`src/rtl/demux_pkg.sv`:
```
// Shared constants and helpers for the 1-to-4 stream demultiplexer.
package demux_pkg;

  localparam int unsigned NUM_CH = 4;
  localparam int unsigned SEL_W  = 2;

  // LSB position of channel ch inside a packed NUM_CH*width bus.
  function automatic int unsigned ch_lsb(input int unsigned ch, input int unsigned width);
    return ch * width;
  endfunction

endpackage

```
`src/rtl/demux_1x4_slot.sv`:
```
// One-entry output channel register with full flag and valid/ready drain.
module demux_1x4_slot #(
  parameter int unsigned WIDTH = 8
) (
  input  logic             clk,
  input  logic             rst_n,
  input  logic             load,
  input  logic [WIDTH-1:0] load_data,
  input  logic             out_ready,
  output logic             out_valid,
  output logic [WIDTH-1:0] out_data
);

  // Load wins over drain, so a same-cycle replace keeps the slot full.
  always_ff @(posedge clk or negedge rst_n) begin
    if (!rst_n) begin
      out_valid <= 1'b0;
    end else if (load) begin
      out_valid <= 1'b1;
    end else if (out_valid && out_ready) begin
      out_valid <= 1'b0;
    end
  end

  always_ff @(posedge clk or negedge rst_n) begin
    if (!rst_n) begin
      out_data <= '0;
    end else if (load) begin
      out_data <= load_data;
    end
  end

endmodule

```
`src/rtl/demux_1x4_stream.sv`:
```
// Registered 1-to-4 stream demultiplexer: explicit-select or round-robin routing
// of valid/ready beats into four one-entry channel slots.
module demux_1x4_stream
  import demux_pkg::*;
#(
  parameter int unsigned WIDTH = 8
) (
  input  logic                    clk,
  input  logic                    rst_n,
  input  logic                    rr_en,
  input  logic                    in_valid,
  output logic                    in_ready,
  input  logic [WIDTH-1:0]        in_data,
  input  logic [SEL_W-1:0]        in_sel,
  output logic [NUM_CH-1:0]       out_valid,
  input  logic [NUM_CH-1:0]       out_ready,
  output logic [NUM_CH*WIDTH-1:0] out_data,
  output logic [SEL_W-1:0]        rr_ptr
);

  logic [SEL_W-1:0]  tgt;
  logic              accept;
  logic [NUM_CH-1:0] load;

  assign tgt      = rr_en ? rr_ptr : in_sel;
  // A full target that drains this cycle can still take the new beat.
  assign in_ready = !out_valid[tgt] || out_ready[tgt];
  assign accept   = in_valid && in_ready;

  always_comb begin
    load = '0;
    if (accept) begin
      load[tgt] = 1'b1;
    end
  end

  always_ff @(posedge clk or negedge rst_n) begin
    if (!rst_n) begin
      rr_ptr <= '0;
    end else if (accept && rr_en) begin
      rr_ptr <= rr_ptr + 1'b1;
    end
  end

  for (genvar k = 0; k < NUM_CH; k++) begin : g_slot
    demux_1x4_slot #(
      .WIDTH(WIDTH)
    ) u_slot (
      .clk       (clk),
      .rst_n     (rst_n),
      .load      (load[k]),
      .load_data (in_data),
      .out_ready (out_ready[k]),
      .out_valid (out_valid[k]),
      .out_data  (out_data[ch_lsb(k, WIDTH) +: WIDTH])
    );
  end

endmodule

```
`config.mk`:
```
export PLATFORM = asap7
export DESIGN_NAME = demux_1x4_stream
export DESIGN_NICKNAME = d
export VERILOG_FILES = /design/src/rtl/demux_pkg.sv /design/src/rtl/demux_1x4_slot.sv /design/src/rtl/demux_1x4_stream.sv
export SDC_FILE = /design/constraint.sdc
export NUM_CORES = 1
export LEC_CHECK = 0
export BUFFER_PORTS_ARGS = -buffer_cell BUFx4_ASAP7_75t_R
export CORE_ASPECT_RATIO = 0.75
export CORE_UTILIZATION = 35
export CORNER = TC
export DETAILED_ROUTE_END_ITERATION = 10
export GPL_ROUTABILITY_DRIVEN = 1
export HOLD_SLACK_MARGIN = 6.0
export PLACE_DENSITY = 0.65
export SLEW_MARGIN = 20
export SYNTH_ARGS = -nofsm -noshare
export SYNTH_HDL_FRONTEND = slang
export SYNTH_SLANG_ARGS = --single-unit
export TNS_END_PERCENT = 20
```
`constraint.sdc`:
```
# times in ps, capacitances in fF
create_clock -name clk -period 720 [get_ports clk]
set_clock_uncertainty 15 [all_clocks]
set_input_delay 144 -clock clk [delete_from_list [all_inputs] [get_ports clk]]
set_output_delay 144 -clock clk [all_outputs]
set_load 10 [all_outputs]
```
==> results.cfg, run 1 <==
[clock_network]
cts_root_buf = BUFx2
post_cts_resized = 0
clkTransAtPathRegs_ps = 31
clock_latency_ps = 52
tritoncts = done
cts_sinks = 38
htreeDepth = 2
cts_inserted_buffers = 5
hold_buffers = 0
clockBufferDepth = 2
cts_setup_buffers = 0

[grt]
grt_pass1_vias = 1709
track_usage_pct = 5.255
grt-ovfl-total = 0
grt_pass1_wl_um = 767
grt_max_degree = 39

[timing]
rsz0062_at_grt = no
fin_crit_sh_pct = 67.47
fmax_mhz = 2059
hold_viol = 0
drv_slew = 0
period_needed_ps = 485.8
worst_slew_pin_slew_ps = 168.5
relSlewSlack_pct = 47.33
setup_violations = 0
setup-tns-final_ps = 0
fin_ws_ps = 234.2

[route]
wl_m2_um = 203
wl_m3_um = 211
dr.pass1.iters = 2
drt_wl_total_um = 492
drc = 0
wl_m4_um = 54
dr.first_iter.drc_count = 29
dr_total_vias = 1842
viasPerCell = 5.532
ant_nets = 0
detail_route.wl_per_cell_um = 1.477

[layout]
fin_area_um2 = 35.40
areaGrowthSynthToFinish_pct = 29.35
diodes = 0
nNetsFinal = 295
drive_gt1_share_pct = 40.07
utilization_pct = 46.12
finalNonFillerCells = 333

[floorplanning]
die-width_um = 12.21
core_um2 = 76.75
ios = 57
row_count = 28
chipHeight_um = 9.658
initial_core_util_pct = 35.66
die_area_um2 = 117.9

[power_and_ir_drop]
ir_drop_mv = 3.310
powerDensity_nw_per_um2 = 11690
leakagePower_uw = 0.02448

[placement]
io_buffers = 56
hpwl_um = 367.9
postPlaceCellArea_um2 = 34.79
post-place-ws_ps = 234.6
gp_congestion = 0.5120
placed_cells = 326

[logic_synthesis]
synth_top_area_share_pct = 52.64
yosysWarnings = 1
synth-seq-area-share_pct = 52.64
synth_area_um2 = 27.37
netlist_top_cells_area = DFFASRHQNx1, OA21x2, NAND2x1
yosys.area.top_type = DFFASRHQNx1
ys_ff_latch = 38
syn_avg_cell_area_um2 = 0.1448
yosysUniqueCellTypes = 26
syn_inst = 189

[worst_setup_path]
critPathArrivalTime_ps = 327
critical_path.max_fanout = 5
critPathKind = in -> out
setup.worst_path.start_class = input port
required_ps = 561
critPathCaptureType = output port

[status]
status = complete, no violations

[run]
drv_cap = 0

[worst_hold_path]
hp-class = reg -> reg
[cell type report]
type / instances / area (um^2)
fillers: 429 / 41.35
flip-flops and latches: 38 / 14.41
multi-input cells: 97 / 9.506
repair buffers: 56 / 5.715
inverters: 41 / 1.866
tie cells: 38 / 1.662
well taps: 56 / 1.633
clock buffers: 6 / 0.5395
clock inverters: 1 / 0.07290
[critical path: stages]
cell    delay [ps]
BUFx4           24
INVx2           13
AND2x2          24
OR4x1           37
AO21x1          27
AND2x2          21
BUFx4           35
[per-stage QoR]
step | hold slack, ps | power, uW
floorplan | 39.69 | 326.6
global placement | 41.50 | 385.2
detailed placement | 44.24 | 386.1
CTS | 42.72 | 417.1
global route | 44.52 | 426.2
finish | 41.82 | 413.9
[cells in the mapped netlist]
library cell  number
BUFx6f             3
OR4x1              3
OR4x2              1
NOR2x1             3
AO21x1             3
DFFASRHQNx1       38
OR5x1              1
INVx1             38
INVx4              1
AOI21x1            1
BUFx3              2
AND4x1             2
BUFx12f            2
NAND2x1           36
XNOR2x2            2
OAI21x1            3
TIEHIx1            1
BUFx2              4
OR2x2              2
AND4x2             1
NAND2x2            1
INVx2              2
AND2x4             1
BUFx4f             1
OA21x2            33
AND2x2             4
[layout by cell type, fill, tap and decap left out]
master / synthesis / layout
XNOR2x2: 2 / 2
AND4x1: 2 / 2
NOR2x1: 3 / 3
OR4x2: 1 / 1
OR2x2: 2 / 2
BUFx2: 4 / 5
INVx3: 0 / 1
NAND2x1: 36 / 36
INVx2: 2 / 2
NAND2x2: 1 / 1
AND2x4: 1 / 1
DFFASRHQNx1: 38 / 38
BUFx8: 0 / 1
OAI21x1: 3 / 3
OA21x2: 33 / 33
AOI21x1: 1 / 1
OR4x1: 3 / 3
INVx1: 38 / 38
INVx4: 1 / 1
AO21x1: 3 / 3
AND2x2: 4 / 4
TIEHIx1: 1 / 38
OR5x1: 1 / 1
BUFx4: 0 / 56
AND4x2: 1 / 1
[final timing paths]
kind,end,cells past startpoint,slack [ps],startpoint
min in group asynchronous,g_slot[3].u_slot.out_data[2],1,81,rst_n
worst max register to register,g_slot[1].u_slot.out_data[1],6,383,rr_ptr[1]
worst min-delay path,g_slot[0].u_slot.out_valid,1,42,g_slot[0].u_slot.out_valid
worst min register to register,g_slot[0].u_slot.out_valid,1,42,g_slot[0].u_slot.out_valid
worst max-delay path,in_ready,7,234,rr_en
max in group asynchronous,g_slot[3].u_slot.out_valid,1,570,rst_n
[flip-flops by register name, indices dropped and copies added, names as in the netlist]
signal / cells
g_slot.u_slot.out_valid: 4
g_slot.u_slot.out_data: 32
rr_ptr: 2
[power by group]
group          switching (uW)  internal, uW  total (uW)
logic                     157          95.4         252
registers                23.3           106         130
clock network            19.4          12.3        31.8
total                     200           214         414
[cells by family (layout without fill, tap and decap cells)]
family | count (synthesis) | count (layout) | synth area share, %
buf+inv | 53 | 104 | 12.47
other cells | 1 | 38 | 0.1598
compound gates | 40 | 40 | 14.97
simple gates | 55 | 55 | 18.59
xor+xnor | 2 | 2 | 1.172
flops | 38 | 38 | 52.64
[metal layers]
| metal | GRT usage (%) | vias to the layer above | share of wire (%) |
|---|---|---|---|
| M6 | 0 | 0 | 0 |
| M4 | 2.843 | 34 | 11 |
| M3 | 9.538 | 103 | 43 |
| M5 | 1.916 | 0 | 4.5 |
| M7 | 0 | - | 0 |
| M1 | - | 706 | - |
| M2 | 11.58 | 999 | 41 |
Power figures use the tool's default switching activity.
==> run 2, diff against run 1 <==
--- a/config.mk
+++ b/config.mk
@@ -5,6 +5,7 @@
 export SDC_FILE = /design/constraint.sdc
 export NUM_CORES = 1
 export LEC_CHECK = 0
+export ABC_AREA = 1
 export BUFFER_PORTS_ARGS = -buffer_cell BUFx4_ASAP7_75t_R
 export CORE_ASPECT_RATIO = 0.75
 export CORE_UTILIZATION = 35
==> constraint.sdc (replaced) <==
# times in ps, capacitances in fF
create_clock -name clk -period 440 [get_ports clk]
set_clock_uncertainty 15 [all_clocks]
set_input_delay 88 -clock clk [delete_from_list [all_inputs] [get_ports clk]]
set_output_delay 88 -clock clk [all_outputs]
set_load 10 [all_outputs]
==> run 2 against run 1 <==
- worst setup slack worse by 200 ps
- register-to-register slack worse by 310 ps
- highest routed layer unchanged
- die area up 39%
==> results.cfg, run 2 <==
[status]
status = complete, no violations

[layout]
regMostFlops = g_slot.u_slot.out_data
top_regs = g_slot.u_slot.out_data (32), g_slot.u_slot.out_valid (4), rr_ptr (2)
seq_area_um2 = 14.41
multiInputGateArea_um2 = 20.81
fin_area_um2 = 48.73
diodes = 0
nNetsFinal = 360
utilization_pct = 42.74
layout_common_cells = BUFx4, INVx1, OAI21x1
final_common_cell = BUFx4
areaGrowthSynthToFinish_pct = 19.53
largest_reg_flops = 32
nFillCells = 556
drive_gt1_share_pct = 36.44

[clock_network]
tritoncts = done
clockBufferDepth = 2
post_cts_resized = 0
htreeDepth = 2
hold_buffers = 0
cts_inserted_buffers = 5
cts_sinks = 38
cts_setup_buffers = 0
clock_latency_ps = 56
cts_root_buf = BUFx4
clkTransAtPathRegs_ps = 23

[logic_synthesis]
synthArstFlopShare_pct = 100.0
yosysWarnings = 1
synth-seq-area-share_pct = 35.34
synth_top_area_share_pct = 35.34
netlist_top_cells_area = DFFASRHQNx1, OAI21x1, NAND3x1
yosys.area.top_type = DFFASRHQNx1
post-synth-top-count-cell = INVx1
syn_avg_cell_area_um2 = 0.1574
synth_area_um2 = 40.77
yosysUniqueCellTypes = 24
ys.flop_type = DFFASRHQNx1
ys_ff_latch = 38
syn_inst = 259
synthTopCellsByCount = INVx1, OAI21x1, DFFASRHQNx1

[route]
wl_m4_um = 72
dr_total_vias = 2454
detail_route.wl_per_cell_um = 1.813
wl_m3_um = 309
viasPerCell = 5.971
wl_m2_um = 340
drt_wl_total_um = 745
dr.pass1.iters = 4
drc = 0
ant_nets = 0
dr.first_iter.drc_count = 57

[timing]
fin_crit_sh_pct = 91.94
hold_viol = 0
holdWs_ps = 27.68
setup-tns-final_ps = 0
fmax_mhz = 2472
drv_slew = 0
worst_slew_pin_slew_ps = 145.0
relSlewSlack_pct = 54.68
setup_violations = 0
rsz0062_at_grt = no
period_needed_ps = 404.5

[worst_setup_path]
critical_path.max_fanout = 8
required_ps = 337
critPathKind = reg -> out
critPathCaptureType = output port
path_buf_inv = 2
crit_slowest_cell = DFFASRHQNx1
critical_path.top_delay_family = simple AND/OR/NAND/NOR gates
max_stage_delay_ps = 77
critPathArrivalTime_ps = 302
critical_path.cell_chain = INVx2, NAND2x2, NAND3x1, AOI21x1, NOR2x1, NAND2x1, BUFx4
setup.worst_path.start_class = flip-flop

[placement]
postPlaceCellArea_um2 = 47.73
hpwl_um = 578.8
gp_congestion = 0.5353
io_buffers = 56

[floorplanning]
die_area_um2 = 164.1
ios = 57
initial_core_util_pct = 35.75
die-width_um = 14.46
chipHeight_um = 11.35
core_um2 = 114.0
row_count = 34

[grt]
grt-ovfl-total = 0
grt_pass1_wl_mm = 1.207
grt_pass1_vias = 2398
track_usage_pct = 5.857
grt_max_degree = 39

[worst_hold_path]
hp-class = in -> async

[power_and_ir_drop]
ir_drop_mv = 2.748
leakagePower_uw = 0.03116
powerDensity_nw_per_um2 = 16480

[run]
drv_cap = 0
run 2: cell count changes in the layout (fill, tap and decap cells not counted), sizes merged, moves of 3 or more:
cell	before	now
AND2	5	1
AND4	3	0
AO21	3	0
AOI21	1	9
BUF	62	69
INV	42	52
NAND3	0	37
NOR2	3	11
NOR3	0	3
OA21	33	0
OAI21	3	41
OAI22	0	4
OR4	4	0
run 2: through the flow:
stage	total power, uW	setup WS [ps]	cells
after floorplan	631.8	84.52	296
after global placement	731.7	46.17	403
after detailed placement	734.4	41.58	403
after CTS	809.5	35.12	411
after global routing	828.8	23.18	411
final	802.8	35.46	411
run 2: layout make-up:
type	count	area share, %
Sequential cell	38	29.56
Tie cell	38	3.411
Tap cell	68	4.069
Clock buffer	7	1.885
Clock inverter	1	0.1496
Timing Repair Buffer	62	13.17
Inverter	51	5.057
Multi-Input combinational cell	146	42.70
run 2: power by group:
group,switching [uW],internal [uW]
Sequential,19.4,167
Combinational,376,164
Clock,35.8,40.5
Total,431,372
run 2: kinds of logic after synthesis:
family,share of synthesized area (%)
AND/OR/NAND/NOR,34.91
flip-flops,35.34
other,0.1073
AO/OA/AOI/OAI,15.74
XOR/XNOR,0.3934
buffers and inverters,13.52
run 2: path summary, 6_finish.rpt:
check	start	to	slack, ps	cells past startpoint
min in group clk	out_ready[3]	g_slot[3].u_slot.out_valid	30	2
max in group asynchronous	rst_n	g_slot[2].u_slot.out_data[5]	354	1
max reg2reg	rr_ptr[0]	g_slot[2].u_slot.out_data[2]	77	9
min reg2reg	g_slot[3].u_slot.out_valid	g_slot[3].u_slot.out_valid	49	1
max	rr_ptr[0]	in_ready	35	7
min	rst_n	g_slot[0].u_slot.out_data[6]	28	1
run 2: metal layers:
metal	share of wire, %	global-route usage [%]	vias up
M5	3.0	1.310	0
M1	-	-	918
M4	9.7	2.531	32
M3	41	9.793	131
M6	0	0	0
M7	0	0	-
M2	46	15.19	1373
